<file path="config.mk">
export PLATFORM = asap7
export DESIGN_NAME = led_value_formatter
export DESIGN_NICKNAME = d
export VERILOG_FILES = /design/src/rtl/led_value_formatter.sv
export SDC_FILE = /design/constraint.sdc
export NUM_CORES = 1
export LEC_CHECK = 0
export BUFFER_PORTS_ARGS = -buffer_cell BUFx2_ASAP7_75t_R
export CORE_ASPECT_RATIO = 0.9
export CORE_MARGIN = 1.2
export CORE_UTILIZATION = 62
export CORNER = WC
export CTS_BUF_LIST = BUFx4_ASAP7_75t_R
export CTS_CLUSTER_SIZE = 12
export DETAILED_ROUTE_END_ITERATION = 16
export PLACE_DENSITY = 0.84
export SETUP_SLACK_MARGIN = 2.0
export SLEW_MARGIN = 20
export SYNTH_ARGS = -nofsm -noshare
export SYNTH_HDL_FRONTEND = slang
export SYNTH_SLANG_ARGS = --single-unit
</file>
<file path="constraint.sdc">
# times in ps, capacitances in fF
create_clock -name clk_i -period 841 [get_ports clk_i]
set_input_delay 84.1 -clock clk_i [delete_from_list [all_inputs] [get_ports clk_i]]
set_output_delay 84.1 -clock clk_i [all_outputs]
set_load 0.5 [all_outputs]
</file>
<file path="src/rtl/led_value_formatter.sv">
// 32-bit value to eight 7-segment digit patterns, with a sequential double-dabble
// engine for decimal, direct hex mapping, leading-zero blanking and overflow dashes.
module led_value_formatter (
  input  logic        clk_i,
  input  logic        rst_i,
  input  logic        load_i,
  input  logic [31:0] value_i,
  input  logic        hex_i,
  input  logic        blank_i,
  output logic        busy_o,
  output logic        done_o,
  output logic        ovf_o,
  output logic [55:0] digits_o
);

  localparam logic [1:0] IDLE    = 2'd0;
  localparam logic [1:0] CONVERT = 2'd1;
  localparam logic [1:0] ENCODE  = 2'd2;

  localparam logic [31:0] DEC_MAX = 32'd99_999_999;

  logic [1:0]  state;
  logic [31:0] value_reg;
  logic [31:0] bcd;
  logic [4:0]  cnt;
  logic        hex_mode;
  logic        blank_mode;
  logic        ovf_flag;

  logic [31:0] bcd_adj;
  logic [63:0] shifted;
  logic [31:0] nibbles;
  logic [55:0] next_digits;
  logic        leading;
  logic [3:0]  nib;

  function automatic logic [6:0] seg7(input logic [3:0] n);
    case (n)
      4'h0: seg7 = 7'h3F;
      4'h1: seg7 = 7'h06;
      4'h2: seg7 = 7'h5B;
      4'h3: seg7 = 7'h4F;
      4'h4: seg7 = 7'h66;
      4'h5: seg7 = 7'h6D;
      4'h6: seg7 = 7'h7D;
      4'h7: seg7 = 7'h07;
      4'h8: seg7 = 7'h7F;
      4'h9: seg7 = 7'h6F;
      4'hA: seg7 = 7'h77;
      4'hB: seg7 = 7'h7C;
      4'hC: seg7 = 7'h39;
      4'hD: seg7 = 7'h5E;
      4'hE: seg7 = 7'h79;
      default: seg7 = 7'h71;
    endcase
  endfunction

  // One double-dabble step: correct every nibble >= 5, then shift value into bcd.
  always_comb begin
    bcd_adj = bcd;
    for (int i = 0; i < 8; i++) begin
      if (bcd[i*4 +: 4] >= 4'd5)
        bcd_adj[i*4 +: 4] = bcd[i*4 +: 4] + 4'd3;
    end
    shifted = {bcd_adj, value_reg} << 1;
  end

  // Blanking walks from the MSB digit down and stops at the first non-zero nibble;
  // the least-significant digit always shows.
  always_comb begin
    nibbles     = hex_mode ? value_reg : bcd;
    next_digits = '0;
    leading     = blank_mode;
    nib         = '0;
    for (int i = 7; i >= 0; i--) begin
      nib = nibbles[i*4 +: 4];
      if (ovf_flag) begin
        next_digits[i*7 +: 7] = 7'h40;
      end else if (leading && nib == 4'h0 && i != 0) begin
        next_digits[i*7 +: 7] = 7'h00;
      end else begin
        next_digits[i*7 +: 7] = seg7(nib);
        leading = 1'b0;
      end
    end
  end

  always_ff @(posedge clk_i or posedge rst_i) begin
    if (rst_i) begin
      state      <= IDLE;
      value_reg  <= '0;
      bcd        <= '0;
      cnt        <= '0;
      hex_mode   <= 1'b0;
      blank_mode <= 1'b0;
      ovf_flag   <= 1'b0;
      busy_o     <= 1'b0;
      done_o     <= 1'b0;
      ovf_o      <= 1'b0;
      digits_o   <= '0;
    end else begin
      done_o <= 1'b0;
      case (state)
        IDLE: begin
          if (load_i) begin
            value_reg  <= value_i;
            hex_mode   <= hex_i;
            blank_mode <= blank_i;
            busy_o     <= 1'b1;
            bcd        <= '0;
            cnt        <= '0;
            if (hex_i) begin
              ovf_flag <= 1'b0;
              state    <= ENCODE;
            end else if (value_i > DEC_MAX) begin
              ovf_flag <= 1'b1;
              state    <= ENCODE;
            end else begin
              ovf_flag <= 1'b0;
              state    <= CONVERT;
            end
          end
        end
        CONVERT: begin
          {bcd, value_reg} <= shifted;
          cnt <= cnt + 5'd1;
          if (cnt == 5'd31)
            state <= ENCODE;
        end
        ENCODE: begin
          digits_o <= next_digits;
          ovf_o    <= ovf_flag;
          done_o   <= 1'b1;
          busy_o   <= 1'b0;
          state    <= IDLE;
        end
        default: state <= IDLE;
      endcase
    end
  end

endmodule
</file>
<file path="asap7_excerpts/config.mk">
# From asap7/config.mk (excerpt)
# A value set with ?= is a default, which the design's own settings replace.
export DONT_USE_CELLS          = *x1p*_ASAP7* *xp*_ASAP7*
export DONT_USE_CELLS          += SDF* ICG*
export PLACE_DENSITY ?= 0.60
export MIN_ROUTING_LAYER       ?= M2
export MIN_CLK_ROUTING_LAYER   ?= M4
export MAX_ROUTING_LAYER       ?= M7
</file>
<file path="asap7_excerpts/tech.lef">
# From asap7/lef/asap7_tech_1x_201209.lef (excerpt)
LAYER M1
  TYPE ROUTING ;
  DIRECTION VERTICAL ;
  PITCH 0.036 ;
  WIDTH 0.018 ;
END M1
LAYER M2
  TYPE ROUTING ;
  DIRECTION HORIZONTAL ;
  WIDTH 0.018 ;
  PITCH 0.045 0.036 ;
END M2
LAYER M3
  TYPE ROUTING ;
  DIRECTION VERTICAL ;
  PITCH 0.036 ;
  WIDTH 0.018 ;
END M3
LAYER M4
  TYPE ROUTING ;
  DIRECTION HORIZONTAL ;
  PITCH 0.048 ;
  WIDTH 0.024 ;
END M4
LAYER M5
  TYPE ROUTING ;
  DIRECTION VERTICAL ;
  PITCH 0.048 ;
  WIDTH 0.024 ;
END M5
LAYER M6
  TYPE ROUTING ;
  DIRECTION HORIZONTAL ;
  PITCH 0.064 ;
  WIDTH 0.032 ;
END M6
LAYER M7
  TYPE ROUTING ;
  DIRECTION VERTICAL ;
  PITCH 0.064 ;
  WIDTH 0.032 ;
  TYPE ROUTING ;
  DIRECTION VERTICAL ;
END M7
# From asap7/lef/asap7sc7p5t_28_R_1x_220121a.lef (excerpt)
SITE asap7sc7p5t
  CLASS CORE ;
  SIZE 0.054 BY 0.270 ;
END asap7sc7p5t
</file>
<file path="asap7_excerpts/setRC.tcl">
# From asap7/setRC.tcl (excerpt)
# Resistance in kohm and capacitance in fF, per um of wire. Final timing uses extracted values instead.
set_layer_rc -layer M2 -resistance 4.62311E-02 -capacitance 1.84542E-01
set_layer_rc -layer M3 -resistance 3.63251E-02 -capacitance 1.53955E-01
set_layer_rc -layer M4 -resistance 2.03083E-02 -capacitance 1.89434E-01
set_layer_rc -layer M5 -resistance 1.93005E-02 -capacitance 1.71593E-01
set_layer_rc -layer M6 -resistance 1.18619E-02 -capacitance 1.76146E-01
set_layer_rc -layer M7 -resistance 1.25311E-02 -capacitance 1.47030E-01
set_wire_rc -signal -resistance 3.23151E-02 -capacitance 1.73323E-01
set_wire_rc -clock -resistance 5.13971E-02 -capacitance 1.44549E-01
</file>
<file path="asap7_excerpts/cells.lib">
/* Parts of the Liberty data used for synthesis and timing (excerpt, values as in the source).
   Cells: for some kinds of gate, the type with the most instances after synthesis (run 1). Some
   cells of the worst setup path after layout (run 1) are included. Some of that path's arcs have
   their delay table, with only the index points near the path's slews and loads. Where several
   tables fit an arc's edges, the slowest sets its delay; tables that set no delay on this path are
   left out. The other tables are samples, cut to their first index points. Units and nominal
   conditions, the same in each file, are given once. Everything else is left out. */
/* asap7/lib/NLDM/asap7sc7p5t_AO_RVT_SS_nldm_211120.lib.gz */
library (asap7sc7p5t_AO_RVT_SS_nldm_211120) {
  delay_model : table_lookup;
  capacitive_load_unit (1,ff);
  leakage_power_unit : "1pW";
  time_unit : "1ps";
  voltage_unit : "1V";
  input_threshold_pct_fall : 50;
  input_threshold_pct_rise : 50;
  nom_temperature : 100;
  nom_voltage : 0.63;
  output_threshold_pct_fall : 50;
  output_threshold_pct_rise : 50;
  slew_lower_threshold_pct_fall : 10;
  slew_lower_threshold_pct_rise : 10;
  slew_upper_threshold_pct_fall : 90;
  slew_upper_threshold_pct_rise : 90;
  operating_conditions (PVT_0P63V_100C) {
    process : 1;
    temperature : 100;
    voltage : 0.63;
  }
  lu_table_template (delay_template_7x7_x1) {
    variable_1 : input_net_transition;
    variable_2 : total_output_net_capacitance;
  }
  cell (AO21x1_ASAP7_75t_R) {
    area : 0.08748;
    leakage_power () {
      value : 1595.57;
    }
    pin (Y) {
      direction : output;
      function : "(A1 * A2) + (B)";
      timing () {
        related_pin : "B";
        timing_sense : positive_unate;
        timing_type : combinational;
        when : "(!A1 * A2)";
        cell_rise (delay_template_7x7_x1) {
          index_1 ("5, 10, 20, 40");
          index_2 ("2.88, 5.76, 11.52");
          values ( \
            "34.0038, 52.509, 89.3497", \
            "35.837, 54.3619, 91.2158", \
            "39.3891, 57.9067, 94.7838", \
            "45.143, 63.7159, 100.612" \
          );
        }
      }
    }
    pin (A1) {
      direction : input;
      capacitance : 0.514506;
      rise_capacitance : 0.514506;
      fall_capacitance : 0.50706;
    }
    pin (A2) {
      direction : input;
      capacitance : 0.528252;
      rise_capacitance : 0.528014;
      fall_capacitance : 0.528252;
    }
    pin (B) {
      direction : input;
      capacitance : 0.529141;
      rise_capacitance : 0.525341;
      fall_capacitance : 0.529141;
    }
  }
}
/* asap7/lib/NLDM/asap7sc7p5t_INVBUF_RVT_SS_nldm_220122.lib.gz */
library (asap7sc7p5t_INVBUF_RVT_SS_nldm_211120) {
  lu_table_template (delay_template_7x7_x1) {
    variable_1 : input_net_transition;
    variable_2 : total_output_net_capacitance;
  }
  cell (BUFx2_ASAP7_75t_R) {
    area : 0.0729;
    leakage_power () {
      value : 1885.9;
    }
    pin (Y) {
      direction : output;
      function : "A";
      timing () {
        related_pin : "A";
        timing_sense : positive_unate;
        timing_type : combinational;
        cell_rise (delay_template_7x7_x1) {
          index_1 ("40, 80, 160");
          index_2 ("11.52, 23.04");
          values ( \
            "70.2806, 107.291", \
            "80.8792, 117.768", \
            "95.437, 132.318" \
          );
        }
      }
    }
    pin (A) {
      direction : input;
      capacitance : 0.5065;
      rise_capacitance : 0.5065;
      fall_capacitance : 0.506375;
    }
  }
  cell (INVx1_ASAP7_75t_R) {
    area : 0.04374;
    leakage_power () {
      value : 707.158;
    }
    pin (Y) {
      direction : output;
      function : "!A";
    }
    pin (A) {
      direction : input;
      capacitance : 0.578766;
      rise_capacitance : 0.578766;
      fall_capacitance : 0.578112;
    }
  }
}
/* asap7/lib/NLDM/asap7sc7p5t_OA_RVT_SS_nldm_211120.lib.gz */
library (asap7sc7p5t_OA_RVT_SS_nldm_211120) {
  lu_table_template (delay_template_7x7_x1) {
    variable_1 : input_net_transition;
    variable_2 : total_output_net_capacitance;
  }
  cell (OA211x2_ASAP7_75t_R) {
    area : 0.11664;
    pin (Y) {
      direction : output;
      function : "(A1 * B * C) + (A2 * B * C)";
      timing () {
        related_pin : "C";
        timing_sense : positive_unate;
        timing_type : combinational;
        when : "(A1 * A2 * B)";
        cell_fall (delay_template_7x7_x1) {
          index_1 ("40, 80");
          index_2 ("1.44, 2.88");
          values ( \
            "67.6786, 73.9354", \
            "82.7357, 88.9136" \
          );
        }
      }
    }
    pin (A1) {
      direction : input;
      capacitance : 0.452518;
      rise_capacitance : 0.450054;
      fall_capacitance : 0.452518;
    }
    pin (A2) {
      direction : input;
      capacitance : 0.481403;
      rise_capacitance : 0.481403;
      fall_capacitance : 0.480953;
    }
    pin (B) {
      direction : input;
      capacitance : 0.364942;
      rise_capacitance : 0.364942;
      fall_capacitance : 0.359935;
    }
    pin (C) {
      direction : input;
      capacitance : 0.375156;
      rise_capacitance : 0.375156;
      fall_capacitance : 0.368269;
    }
  }
  cell (OAI21x1_ASAP7_75t_R) {
    area : 0.11664;
    pin (Y) {
      direction : output;
      function : "(!A1 * !A2) + (!B)";
      timing () {
        related_pin : "A2";
        timing_sense : negative_unate;
        timing_type : combinational;
        cell_fall (delay_template_7x7_x1) {
          index_1 ("20, 40");
          index_2 ("1.44, 2.88");
          values ( \
            "18.25, 24.5321", \
            "22.7291, 29.7873" \
          );
        }
      }
    }
    pin (A1) {
      direction : input;
      capacitance : 1.02824;
      rise_capacitance : 1.02824;
      fall_capacitance : 1.01848;
    }
    pin (A2) {
      direction : input;
      capacitance : 0.874367;
      rise_capacitance : 0.874367;
      fall_capacitance : 0.872499;
    }
    pin (B) {
      direction : input;
      capacitance : 1.16756;
      rise_capacitance : 1.16664;
      fall_capacitance : 1.16756;
    }
  }
}
/* asap7/lib/NLDM/asap7sc7p5t_SEQ_RVT_SS_nldm_220123.lib */
library (asap7sc7p5t_SEQ_RVT_SS_nldm_220123) {
  lu_table_template (delay_template_7x7) {
    variable_1 : input_net_transition;
    variable_2 : total_output_net_capacitance;
  }
  power_lut_template (passive_power_template_7x1) {
    variable_1 : input_transition_time;
  }
  cell (DFFASRHQNx1_ASAP7_75t_R) {
    area : 0.37908;
    leakage_power () {
      value : 4004.39;
    }
    pin (QN) {
      direction : output;
      function : "IQN";
      timing () {
        related_pin : "CLK";
        timing_sense : non_unate;
        timing_type : rising_edge;
        cell_rise (delay_template_7x7) {
          index_1 ("20, 40");
          index_2 ("1.44, 2.88");
          values ( \
            "89.1247, 102.605", \
            "96.0466, 109.524" \
          );
        }
      }
    }
    pin (CLK) {
      direction : input;
      capacitance : 0.433982;
      rise_capacitance : 0.433982;
      fall_capacitance : 0.433396;
      internal_power () {
        when : "(!D * !RESETN * !SETN * !QN)";
        rise_power (passive_power_template_7x1) {
          index_1 ("5, 10");
          values ( \
            "0.212268, 0.210696" \
          );
        }
      }
    }
    pin (D) {
      direction : input;
      capacitance : 0.527811;
      rise_capacitance : 0.527811;
      fall_capacitance : 0.521693;
    }
    pin (RESETN) {
      direction : input;
      capacitance : 0.704025;
      rise_capacitance : 0.704025;
      fall_capacitance : 0.701066;
    }
    pin (SETN) {
      direction : input;
      capacitance : 1.02641;
      rise_capacitance : 1.02641;
      fall_capacitance : 1.0259;
    }
    ff (IQN,IQNN) {
      clear : "!SETN";
      clocked_on : "CLK";
      next_state : "!D";
      preset : "!RESETN";
    }
  }
}
/* asap7/lib/NLDM/asap7sc7p5t_SIMPLE_RVT_SS_nldm_211120.lib.gz */
library (asap7sc7p5t_SIMPLE_RVT_SS_nldm_211120) {
  lu_table_template (delay_template_7x7_x1) {
    variable_1 : input_net_transition;
    variable_2 : total_output_net_capacitance;
  }
  cell (AND2x2_ASAP7_75t_R) {
    area : 0.08748;
    pin (Y) {
      direction : output;
      function : "(A * B)";
      timing () {
        related_pin : "B";
        timing_sense : positive_unate;
        timing_type : combinational;
        cell_rise (delay_template_7x7_x1) {
          index_1 ("160, 320");
          index_2 ("1.44, 2.88, 5.76");
          values ( \
            "61.0362, 67.081, 77.093", \
            "77.367, 84.0879, 94.6544" \
          );
        }
      }
    }
    pin (A) {
      direction : input;
      capacitance : 0.447496;
      rise_capacitance : 0.447496;
      fall_capacitance : 0.437154;
    }
    pin (B) {
      direction : input;
      capacitance : 0.490388;
      rise_capacitance : 0.489888;
      fall_capacitance : 0.490388;
    }
  }
  cell (AND4x1_ASAP7_75t_R) {
    area : 0.10206;
    pin (Y) {
      direction : output;
      function : "(A * B * C * D)";
      timing () {
        related_pin : "C";
        timing_sense : positive_unate;
        timing_type : combinational;
        cell_rise (delay_template_7x7_x1) {
          index_1 ("160, 320");
          index_2 ("0.72, 1.44");
          values ( \
            "67.1989, 74.1178", \
            "83.2477, 90.7272" \
          );
        }
      }
    }
    pin (A) {
      direction : input;
      capacitance : 0.553061;
      rise_capacitance : 0.552403;
      fall_capacitance : 0.553061;
    }
    pin (B) {
      direction : input;
      capacitance : 0.510941;
      rise_capacitance : 0.510941;
      fall_capacitance : 0.502132;
    }
    pin (C) {
      direction : input;
      capacitance : 0.507309;
      rise_capacitance : 0.507309;
      fall_capacitance : 0.496968;
    }
    pin (D) {
      direction : input;
      capacitance : 0.526481;
      rise_capacitance : 0.526481;
      fall_capacitance : 0.514802;
    }
  }
}
</file>
# Cells and area after synthesis (run 1), for the excerpt's cell types
synth_cells_by_type:
  columns: ["cell", "n", "total_area_um2"]
  rows:
  - ["DFFASRHQNx1", 133, 50.418]
  - ["AO21x1", 117, 10.235]
  - ["INVx1", 92, 4.024]
  - ["BUFx2", 84, 6.124]
  - ["AND2x2", 68, 5.949]
  - ["OA211x2", 52, 6.065]
  - ["OAI21x1", 23, 2.683]
  - ["AND4x1", 17, 1.735]
  - ["other types (30)", 401, 44.819]
  - ["all cells", 987, 132.051]

# Slew, load and delay along the final worst setup path (run 1)
# With extracted wires. A load is pins plus wire; the timer also models wire resistance, so a delay can differ from the table's value at that load.
layout_launch:
  path_kind: "reg-to-reg"
  launch_clk_at_ps: 110.9
layout_path_arcs:
  columns: ["cell", "pins", "edge_in_out", "wire_delay_in_ps", "input_transition_ps", "fanout", "load_fF", "cell_delay_ps", "out_arrival_ps"]
  rows:
  - ["DFFASRHQNx1", "CLK->QN", "rise->rise", 0.0, 35.5, 2, 2.76, 106.8, 217.7]
  - ["BUFx2", "A->Y", "rise->rise", 0.2, 61.0, 35, 22.95, 105.4, 323.2]
  - ["AND2x2", "B->Y", "rise->rise", 12.3, 186.5, 1, 0.59, 60.1, 395.6]
  - ["AO21x1", "B->Y", "rise->rise", 0.0, 19.4, 14, 10.91, 89.8, 485.4]
  - ["AND4x1", "C->Y", "rise->rise", 1.6, 169.5, 1, 1.23, 73.0, 560.0]
  - ["AND5x2", "C->Y", "rise->rise", 0.2, 32.9, 2, 1.79, 63.2, 623.5]
  - ["OAI21x1", "A2->Y", "rise->fall", 0.3, 28.4, 4, 1.78, 21.6, 645.4]
  - ["OA211x2", "C->Y", "fall->fall", 0.1, 63.1, 1, 0.66, 73.0, 718.5]
layout_capture:
  arrival_ps: 718.5
  required_time_ps: 944.7
  slack_ps: 226.2

==> impl_results.html, run 1 <==
<table>
<tr><th>Metric</th><th>Value</th></tr>
<tr><th colspan="2">Logic synthesis</th></tr>
<tr><td>Leading cell types by total area after synthesis</td><td>DFFASRHQNx1 38%, AO21x1 7.8%, AOI21x1 5.4%</td></tr>
<tr><td>Number of warning messages in the yosys log</td><td>1</td></tr>
<tr><td>Most used DFF post-synth</td><td>DFFASRHQNx1</td></tr>
<tr><td>Seq cells post-synth</td><td>roughly 130</td></tr>
<tr><td>Async set-reset flop share out of synthesis</td><td>100%</td></tr>
<tr><td>Post-synth design cell area</td><td>132 µm²</td></tr>
<tr><td>Sequential-to-total area share from yosys stat</td><td>38.2%</td></tr>
<tr><td>Leading cell type by number of instances after synthesis</td><td>DFFASRHQNx1</td></tr>
<tr><td>Unique cell type count in the Yosys netlist</td><td>38</td></tr>
<tr><td>Dominant cell type by area after synthesis</td><td>DFFASRHQNx1</td></tr>
<tr><td>Count of mapped cells out of synthesis</td><td>987</td></tr>
<tr><td>Ranking of synthesized cells by instance count</td><td>133 x DFFASRHQNx1, 117 x AO21x1, 92 x INVx1</td></tr>
<tr><td>Post-synth top area share</td><td>roughly two fifths</td></tr>
<tr><td>Post-Synthesis Mean Instance Area</td><td>0.134 µm²</td></tr>
<tr><th colspan="2">Floorplan</th></tr>
<tr><td>Standard-cell rows</td><td>50</td></tr>
<tr><td>Die width</td><td>17.8 µm</td></tr>
<tr><td>Die outline area</td><td>roughly 290 µm²</td></tr>
<tr><td>Effective utilization at floorplan</td><td>63.8%</td></tr>
<tr><td>Area of the core</td><td>207 µm²</td></tr>
<tr><td>Number of top-level pins</td><td>96</td></tr>
<tr><td>Die height</td><td>16.2 µm</td></tr>
<tr><th colspan="2">Routing</th></tr>
<tr><td>Vias per cell</td><td>7.82</td></tr>
<tr><td>Post-route ant nets</td><td>0</td></tr>
<tr><td>Total wire length after detailed routing</td><td>2620 µm</td></tr>
<tr><td>Starting DRC count in detailed routing</td><td>374</td></tr>
<tr><td>Residual DRC count</td><td>0</td></tr>
<tr><td>Average routed wire per standard cell</td><td>2.08 µm</td></tr>
<tr><td>Number of detailed-routing iterations run before antenna repair</td><td>4</td></tr>
<tr><td>Vias</td><td>9,842</td></tr>
<tr><th colspan="2">Critical path</th></tr>
<tr><td>Kind of critical path</td><td>reg -&gt; reg</td></tr>
<tr><td>CP endpoint kind</td><td>flip-flop</td></tr>
<tr><td>RR Startpoint</td><td>hex_mode</td></tr>
<tr><td>Top fanout value on the critical path</td><td>35</td></tr>
<tr><td>Endpoint of the most critical register-to-register path</td><td>digits_o[8]</td></tr>
<tr><td>Setup crit start kind</td><td>flip-flop</td></tr>
<tr><td>Required time of the critical path</td><td>945 ps</td></tr>
<tr><td>Data arrival time of the worst path</td><td>719 ps</td></tr>
<tr><td>Worst Reg2Reg Path Length in Cells</td><td>7</td></tr>
<tr><td>Setup slack of the most critical reg-to-reg path</td><td>~230 ps</td></tr>
<tr><th colspan="2">Run</th></tr>
<tr><td>Max-cap violation count</td><td>0</td></tr>
<tr><th colspan="2">Timing</th></tr>
<tr><td>Final Hold Vio Count</td><td>0</td></tr>
<tr><td>Total negative slack</td><td>0 ps</td></tr>
<tr><td>Portion of the clock cycle consumed by the worst path in the final layout</td><td>73.1%</td></tr>
<tr><td>Transition time of the tightest slew-check pin</td><td>234 ps</td></tr>
<tr><td>Fin. max-slew vios</td><td>0</td></tr>
<tr><td>Final critical delay including setup and external delays</td><td>615 ps</td></tr>
<tr><td>Setup violations, final</td><td>0</td></tr>
<tr><td>F_max</td><td>1630 MHz</td></tr>
<tr><td>Worst Clk Skew</td><td>~8.9 ps</td></tr>
<tr><td>Setup repair after global routing missed its margin</td><td>no</td></tr>
<tr><td>Normalized max-slew margin</td><td>27.0%</td></tr>
<tr><th colspan="2">Final layout</th></tr>
<tr><td>Number of nets in the layout</td><td>1,182</td></tr>
<tr><td>Area growth from synthesis to layout</td><td>9.24%</td></tr>
<tr><td>Inserted Diodes</td><td>0</td></tr>
<tr><td>Post-layout instance count excluding filler cells</td><td>approximately 1,300</td></tr>
<tr><td>Core occupancy in the finished layout</td><td>between 60% and 70%</td></tr>
<tr><td>Share of cells above drive strength 1</td><td>29.1%</td></tr>
<tr><td>Filler instances</td><td>1,106</td></tr>
<tr><td>Flip-flop count of the largest register after layout</td><td>56</td></tr>
<tr><th colspan="2">Power and ir drop</th></tr>
<tr><td>Share of total power in combinational logic</td><td>a little over two fifths</td></tr>
<tr><td>P per Cell Area</td><td>3300 nW/µm²</td></tr>
<tr><td>Maximum ir drop on the vdd rail</td><td>roughly 0.0015 V</td></tr>
<tr><td>Reported net switching power</td><td>183 µW</td></tr>
<tr><td>Fraction of power consumed by the clock network</td><td>19.5%</td></tr>
<tr><td>Leak pwr</td><td>1.36 µW</td></tr>
<tr><td>Pint</td><td>approximately 290 µW</td></tr>
<tr><td>Sw Ratio</td><td>between 30 and 40%</td></tr>
<tr><td>Portion of total power attributed to sequential cells</td><td>36.9%</td></tr>
<tr><th colspan="2">Clock network</th></tr>
<tr><td>Clk Tree Root Cell</td><td>BUFx4</td></tr>
<tr><td>Maximum number of buffers from clock root to sink</td><td>2</td></tr>
<tr><td>CTS Buf Count</td><td>17</td></tr>
<tr><td>Num Clock Sinks</td><td>133</td></tr>
<tr><td>CTS HTree Levels</td><td>4</td></tr>
<tr><td>Clock Pin Slew Worst Setup and Hold Paths</td><td>38 ps</td></tr>
<tr><td>Number of instances resized during post-cts repair</td><td>0</td></tr>
<tr><td>Buffer count from post-CTS setup fixing</td><td>0</td></tr>
<tr><td>Hold_buf cts</td><td>0</td></tr>
<tr><td>Clock tree from TritonCTS</td><td>built</td></tr>
<tr><td>Clk Latency, worst-skew pair</td><td>112 ps</td></tr>
<tr><th colspan="2">Placement</th></tr>
<tr><td>Detailed placer's ending HPWL</td><td>~1900 µm</td></tr>
<tr><td>RePlAce Congestion</td><td>0.575</td></tr>
<tr><td>Number of placed instances with taps included</td><td>1,221</td></tr>
<tr><td>Count of input and output buffers</td><td>95</td></tr>
<tr><th colspan="2">Worst hold path</th></tr>
<tr><td>Worst hold path class</td><td>in -&gt; async</td></tr>
<tr><th colspan="2">GRT</th></tr>
<tr><td>Maximum number of pins on one net before global-route repair</td><td>73</td></tr>
<tr><td>First-pass GRT wire length</td><td>4170 µm</td></tr>
<tr><td>GRT Resource Usage Total</td><td>10.9%</td></tr>
<tr><td>Overflow after GRT</td><td>0</td></tr>
<tr><td>Via count of the first global-routing pass</td><td>8,392</td></tr>
<tr><th colspan="2">Run status</th></tr>
<tr><td>Run status</td><td>finished clean</td></tr>
</table>
==> worst max-delay path, cell delays in order (launching register included) <==
cell and delay [ps]:
DFFASRHQNx1 107, BUFx2 105, AND2x2 60, AO21x1 90
AND4x1 73, AND5x2 63, OAI21x1 22, OA211x2 73
==> kinds of logic (layout without fill, tap and decap cells) <==
| logic type | count (synthesis) | after routing | synth area share, % |
|---|---|---|---|
| buf+inv | 195 | 234 | 9.27 |
| compound gates | 385 | 385 | 32.5 |
| simple gates | 252 | 252 | 17.6 |
| fa+ha+maj | 6 | 6 | 0.596 |
| xor+xnor | 15 | 15 | 1.82 |
| other cells | 1 | 133 | 0.0331 |
| flops | 133 | 133 | 38.2 |
==> layout by cell type (no fill, tap or decap), drive strengths merged, types with 33 or more instances in the layout <==
cell type and n:
DFFASRHQN 133, TIEHI 133, BUF 128, AO21 121, INV 106, NAND2 75, AND2 68, AOI21 61
OA211 52, OAI22 38, OA21 33
==> how the worst max path moves through the flow <==
stage | startpoint | endpoint | cells after the start
2_1_floorplan | rst_i | bcd[0] | 1
3_3_place_gp | hex_mode | digits_o[8] | 7
3_5_place_dp | hex_mode | digits_o[8] | 7
4_1_cts | hex_mode | digits_o[10] | 7
5_1_grt | hex_mode | digits_o[10] | 7
6_report | hex_mode | digits_o[8] | 7
==> metal layers <==
layer  GRT usage (%)  wire length [µm]  vias to the layer above
M7                 0                 0                        -
M5              2.38                69                        0
M2              27.6               963                     5409
M1                 -                 -                     3663
M4              2.97               313                       73
M3              20.4              1270                      697
M6                 0                 0                        0
==> power groups by stage <==
| stage | registers, µW | logic (µW) | clock network, µW |
|---|---|---|---|
| 2_1_floorplan | 175 | 179 | 0 |
| 3_3_place_gp | 178 | 204 | 0 |
| 3_5_place_dp | 179 | 206 | 0 |
| 4_1_cts | 176 | 207 | 93.2 |
| 5_1_grt | 177 | 219 | 98.1 |
| 6_report | 175 | 207 | 92.9 |
==> metrics by stage <==
step | setup slack, ps | area, µm² | hold slack [ps] | total power (µW)
2_1_floorplan | 124 | 138 | 79.1 | 354
3_3_place_gp | 244 | 140 | 82.3 | 382
3_5_place_dp | 239 | 140 | 83.0 | 385
4_1_cts | 234 | 143 | 2.81 | 476
5_1_grt | 209 | 144 | 12.3 | 495
6_report | 226 | 144 | 17.3 | 476
==> area by class of cell <==
class                           count  area [µm²]  area share (%)
Multi-Input combinational cell    658        69.3            48.1
Sequential cell                   133        50.4            35.0
Timing Repair Buffer              109        8.60            5.96
Tie cell                          133        5.82            4.03
Inverter                           93        4.18            2.90
Tap cell                          100        2.92            2.02
Clock buffer                       19        1.94            1.34
Clock inverter                     13        1.04           0.718
No activity file was read; power rests on OpenSTA's default activity.
==> run 2: changes to the inputs <==
--- a/config.mk
+++ b/config.mk
@@ -8,12 +8,12 @@
 export BUFFER_PORTS_ARGS = -buffer_cell BUFx2_ASAP7_75t_R
 export CORE_ASPECT_RATIO = 0.9
 export CORE_MARGIN = 1.2
-export CORE_UTILIZATION = 62
+export CORE_UTILIZATION = 56
 export CORNER = WC
 export CTS_BUF_LIST = BUFx4_ASAP7_75t_R
 export CTS_CLUSTER_SIZE = 12
 export DETAILED_ROUTE_END_ITERATION = 16
-export PLACE_DENSITY = 0.84
+export PLACE_DENSITY = 0.81
 export SETUP_SLACK_MARGIN = 2.0
 export SLEW_MARGIN = 20
 export SYNTH_ARGS = -nofsm -noshare
==> constraint.sdc (replaced) <==
# times in ps, capacitances in fF
create_clock -name clk_i -period 500 [get_ports clk_i]
set_input_delay 50 -clock clk_i [delete_from_list [all_inputs] [get_ports clk_i]]
set_output_delay 50 -clock clk_i [all_outputs]
set_load 0.5 [all_outputs]
==> run 2 against run 1 <==
Net effect:
- maximum frequency rose by 24%
- final cell count increased by 10%
- global-route usage shrank 0.062 points
- critical path type unchanged
==> impl_results.html, run 2 (synthesized netlist as in run 1, its figures left out) <==
<table>
<tr><th>Metric</th><th>Value</th></tr>
<tr><th colspan="2">Run status</th></tr>
<tr><td>Run status</td><td>finished clean (unchanged)</td></tr>
<tr><th colspan="2">Clock network</th></tr>
<tr><td>CTS HTree Levels</td><td>4 (unchanged)</td></tr>
<tr><td>Maximum number of buffers from clock root to sink</td><td>2 (unchanged)</td></tr>
<tr><td>Clock Pin Slew Worst Setup and Hold Paths</td><td>35 ps (was 38 ps)</td></tr>
<tr><td>Clock tree from TritonCTS</td><td>built (unchanged)</td></tr>
<tr><td>Clk Latency, worst-skew pair</td><td>112 ps (about the same)</td></tr>
<tr><td>Num Clock Sinks</td><td>133 (unchanged)</td></tr>
<tr><td>Clk Tree Root Cell</td><td>BUFx4 (unchanged)</td></tr>
<tr><td>CTS Buf Count</td><td>17 (unchanged)</td></tr>
<tr><th colspan="2">Timing</th></tr>
<tr><td>Worst Clk Skew</td><td>8.13 ps (was 8.87 ps)</td></tr>
<tr><td>Final critical delay including setup and external delays</td><td>498 ps (was 615 ps)</td></tr>
<tr><td>Final Hold Slack</td><td>2.56 ps (was 17.3 ps)</td></tr>
<tr><td>Final Hold Vio Count</td><td>0 (unchanged)</td></tr>
<tr><td>Portion of the clock cycle consumed by the worst path in the final layout</td><td>99.5% (was 73.1%)</td></tr>
<tr><td>Setup violations, final</td><td>0 (unchanged)</td></tr>
<tr><td>Normalized max-slew margin</td><td>44.9% (was 27.0%)</td></tr>
<tr><td>Fin. max-slew vios</td><td>0 (unchanged)</td></tr>
<tr><td>Setup repair after global routing missed its margin</td><td>yes (was no)</td></tr>
<tr><td>F_max</td><td>2010 MHz (was 1630 MHz)</td></tr>
<tr><td>Transition time of the tightest slew-check pin</td><td>176 ps (was 234 ps)</td></tr>
<tr><th colspan="2">Floorplan</th></tr>
<tr><td>Effective utilization at floorplan</td><td>57.3% (was 63.8%)</td></tr>
<tr><td>Die outline area</td><td>315 µm² (was 289 µm²)</td></tr>
<tr><td>Die width</td><td>18.6 µm (was 17.8 µm)</td></tr>
<tr><td>Standard-cell rows</td><td>53 (was 50)</td></tr>
<tr><td>Area of the core</td><td>230 µm² (was 207 µm²)</td></tr>
<tr><td>Die height</td><td>17.0 µm (was 16.2 µm)</td></tr>
<tr><td>Number of top-level pins</td><td>96 (unchanged)</td></tr>
<tr><th colspan="2">Power and ir drop</th></tr>
<tr><td>P per Cell Area</td><td>5390 nW/µm² (was 3300 nW/µm²)</td></tr>
<tr><td>Leak pwr</td><td>1.49 µW (was 1.36 µW)</td></tr>
<tr><td>Maximum ir drop on the vdd rail</td><td>0.00335 V (was 0.00147 V)</td></tr>
<tr><th colspan="2">GRT</th></tr>
<tr><td>First-pass GRT wire length</td><td>4500 µm (was 4170 µm)</td></tr>
<tr><td>GRT Resource Usage Total</td><td>10.8% (was 10.9%)</td></tr>
<tr><td>Maximum number of pins on one net before global-route repair</td><td>52 (was 73)</td></tr>
<tr><td>Via count of the first global-routing pass</td><td>9,095 (was 8,392)</td></tr>
<tr><td>Overflow after GRT</td><td>0 (unchanged)</td></tr>
<tr><th colspan="2">Final layout</th></tr>
<tr><td>Inserted Diodes</td><td>0 (unchanged)</td></tr>
<tr><td>Flip-flop count of the largest register after layout</td><td>56 (unchanged)</td></tr>
<tr><td>Filler instances</td><td>1,206 (was 1,106)</td></tr>
<tr><td>Most common library cell in the layout ignoring fill and taps</td><td>BUFx2</td></tr>
<tr><td>Post-layout instance area</td><td>153 µm² (was 144 µm²)</td></tr>
<tr><td>Area growth from synthesis to layout</td><td>16.1% (was 9.24%)</td></tr>
<tr><td>Commonest cells after routing, fill and taps aside</td><td>204 x BUFx2, 133 x DFFASRHQNx1, 133 x TIEHIx1 (was 133 x DFFASRHQNx1, 133 x TIEHIx1, 117 x AO21x1)</td></tr>
<tr><td>Number of nets in the layout</td><td>1,303 (was 1,182)</td></tr>
<tr><td>Share of cells above drive strength 1</td><td>35.9% (was 29.1%)</td></tr>
<tr><th colspan="2">Routing</th></tr>
<tr><td>Vias per cell</td><td>7.55 (was 7.82)</td></tr>
<tr><td>Number of detailed-routing iterations run before antenna repair</td><td>4 (unchanged)</td></tr>
<tr><td>Average routed wire per standard cell</td><td>2.04 µm (was 2.08 µm)</td></tr>
<tr><td>Vias</td><td>10,447 (was 9,842)</td></tr>
<tr><td>Residual DRC count</td><td>0 (unchanged)</td></tr>
<tr><td>Starting DRC count in detailed routing</td><td>329 (was 374)</td></tr>
<tr><td>Total wire length after detailed routing</td><td>2830 µm (was 2620 µm)</td></tr>
<tr><td>Post-route ant nets</td><td>0 (unchanged)</td></tr>
<tr><th colspan="2">Critical path</th></tr>
<tr><td>Setup crit start kind</td><td>flip-flop (unchanged)</td></tr>
<tr><td>Cells along the critical path</td><td>BUFx5 &gt; AND5x2 &gt; AO21x2 &gt; AND5x2 &gt; AND5x2 &gt; OAI21x1 &gt; OA211x2 (was BUFx2 &gt; AND2x2 &gt; AO21x1 &gt; AND4x1 &gt; AND5x2 &gt; OAI21x1 &gt; OA211x2)</td></tr>
<tr><td>Worst Reg2Reg Path Length in Cells</td><td>7 (unchanged)</td></tr>
<tr><td>Setup slack of the most critical reg-to-reg path</td><td>2 ps (was 226 ps)</td></tr>
<tr><td>Worst Path Buf+Inv</td><td>1 (unchanged)</td></tr>
<tr><td>Top fanout value on the critical path</td><td>19 (was 35)</td></tr>
<tr><td>Kind of critical path</td><td>reg -&gt; reg (unchanged)</td></tr>
<tr><td>CP max stage cell</td><td>DFFASRHQNx1 (unchanged)</td></tr>
<tr><td>Number of gates on the worst path with buffers counted</td><td>7 (unchanged)</td></tr>
<tr><td>Data arrival time of the worst path</td><td>599 ps (was 719 ps)</td></tr>
<tr><td>CP endpoint kind</td><td>flip-flop (unchanged)</td></tr>
<tr><td>Crit-path leading delay family</td><td>simple AND/OR/NAND/NOR gates (unchanged)</td></tr>
<tr><td>Cell mode on critical path</td><td>AND5x2</td></tr>
<tr><td>Endpoint of the most critical register-to-register path</td><td>digits_o[8] (unchanged)</td></tr>
<tr><td>Required time of the critical path</td><td>601 ps (was 945 ps)</td></tr>
<tr><td>RR Startpoint</td><td>hex_mode (unchanged)</td></tr>
<tr><td>Max stage delay on crit path</td><td>112 ps (was 107 ps)</td></tr>
<tr><th colspan="2">Placement</th></tr>
<tr><td>Cell area after placement</td><td>148 µm² (was 140 µm²)</td></tr>
<tr><td>Count of input and output buffers</td><td>95 (unchanged)</td></tr>
<tr><td>Detailed placer's ending HPWL</td><td>2070 µm (was 1900 µm)</td></tr>
<tr><td>RePlAce Congestion</td><td>0.571 (was 0.575)</td></tr>
<tr><th colspan="2">Run</th></tr>
<tr><td>Max-cap violation count</td><td>0 (unchanged)</td></tr>
<tr><th colspan="2">Worst hold path</th></tr>
<tr><td>Depth of the worst hold-timing path</td><td>4</td></tr>
<tr><td>Worst hold path class</td><td>in -&gt; reg (was in -&gt; async)</td></tr>
<tr><td>Origin of the worst min-delay path</td><td>value_i[26]</td></tr>
<tr><td>Endpoint, Worst Hold</td><td>value_reg[26]</td></tr>
</table>
run 2: per-layer routing:
metal	global-route usage, %	wire [µm]
M6	0	0
M4	2.73	336
M2	26.9	1040
M3	21.3	1390
M7	0	0
M5	1.86	62
run 2: worst register-to-register path, stage delays in order (launching register included):
cell         delay, ps
DFFASRHQNx1        112
BUFx5               65
AND5x2              66
AO21x2              27
AND5x2              63
AND5x2              65
OAI21x1             24
OA211x2             67
run 2: area by class of cell:
type	count	area [µm²]	area share, %
clock buffers	19	1.94	1.27
clock inverters	12	0.787	0.514
inverters	93	4.20	2.74
multi-input cells	658	69.4	45.3
flip-flops and latches	133	50.4	32.9
well taps	106	3.09	2.02
tie cells	133	5.82	3.80
repair buffers	230	17.6	11.5
run 2: power by group:
group	switching (µW)	internal, µW	leakage (µW)	total [µW]
logic	188	195	1.15	384
registers	35.0	258	0.304	293
clock network	90.5	59.1	0.0420	150
run 2: how the worst max path moves through the flow:
stage	endpoint	start	slack [ps]
floorplan	digits_o[24]	hex_mode	9
global placement	digits_o[8]	hex_mode	12
detailed placement	digits_o[8]	hex_mode	4
CTS	digits_o[21]	hex_mode	0.3
global route	digits_o[8]	hex_mode	-7
finish	digits_o[8]	hex_mode	2
run 2: what timing repair did:
action	4_1_cts	5_1_grt
hold endpoints to repair	64	9
setup buffers	0	4
gates resized for setup	2	3
pin swaps	0	1
setup endpoints to repair	5	20
hold buffers	19	9
run 2: stage by stage:
stage               setup slack [ps]  cells  power [µW]  TNS, ps  util, %
floorplan                       9.08   1119         594        0        -
global placement                11.7   1321         670        0     64.3
detailed placement              3.58   1321         676        0     64.3
CTS                            0.304   1371         823        0     66.1
global route                   -7.06   1384         858    -35.3     66.6
finish                          2.37   1384         826        0     66.6
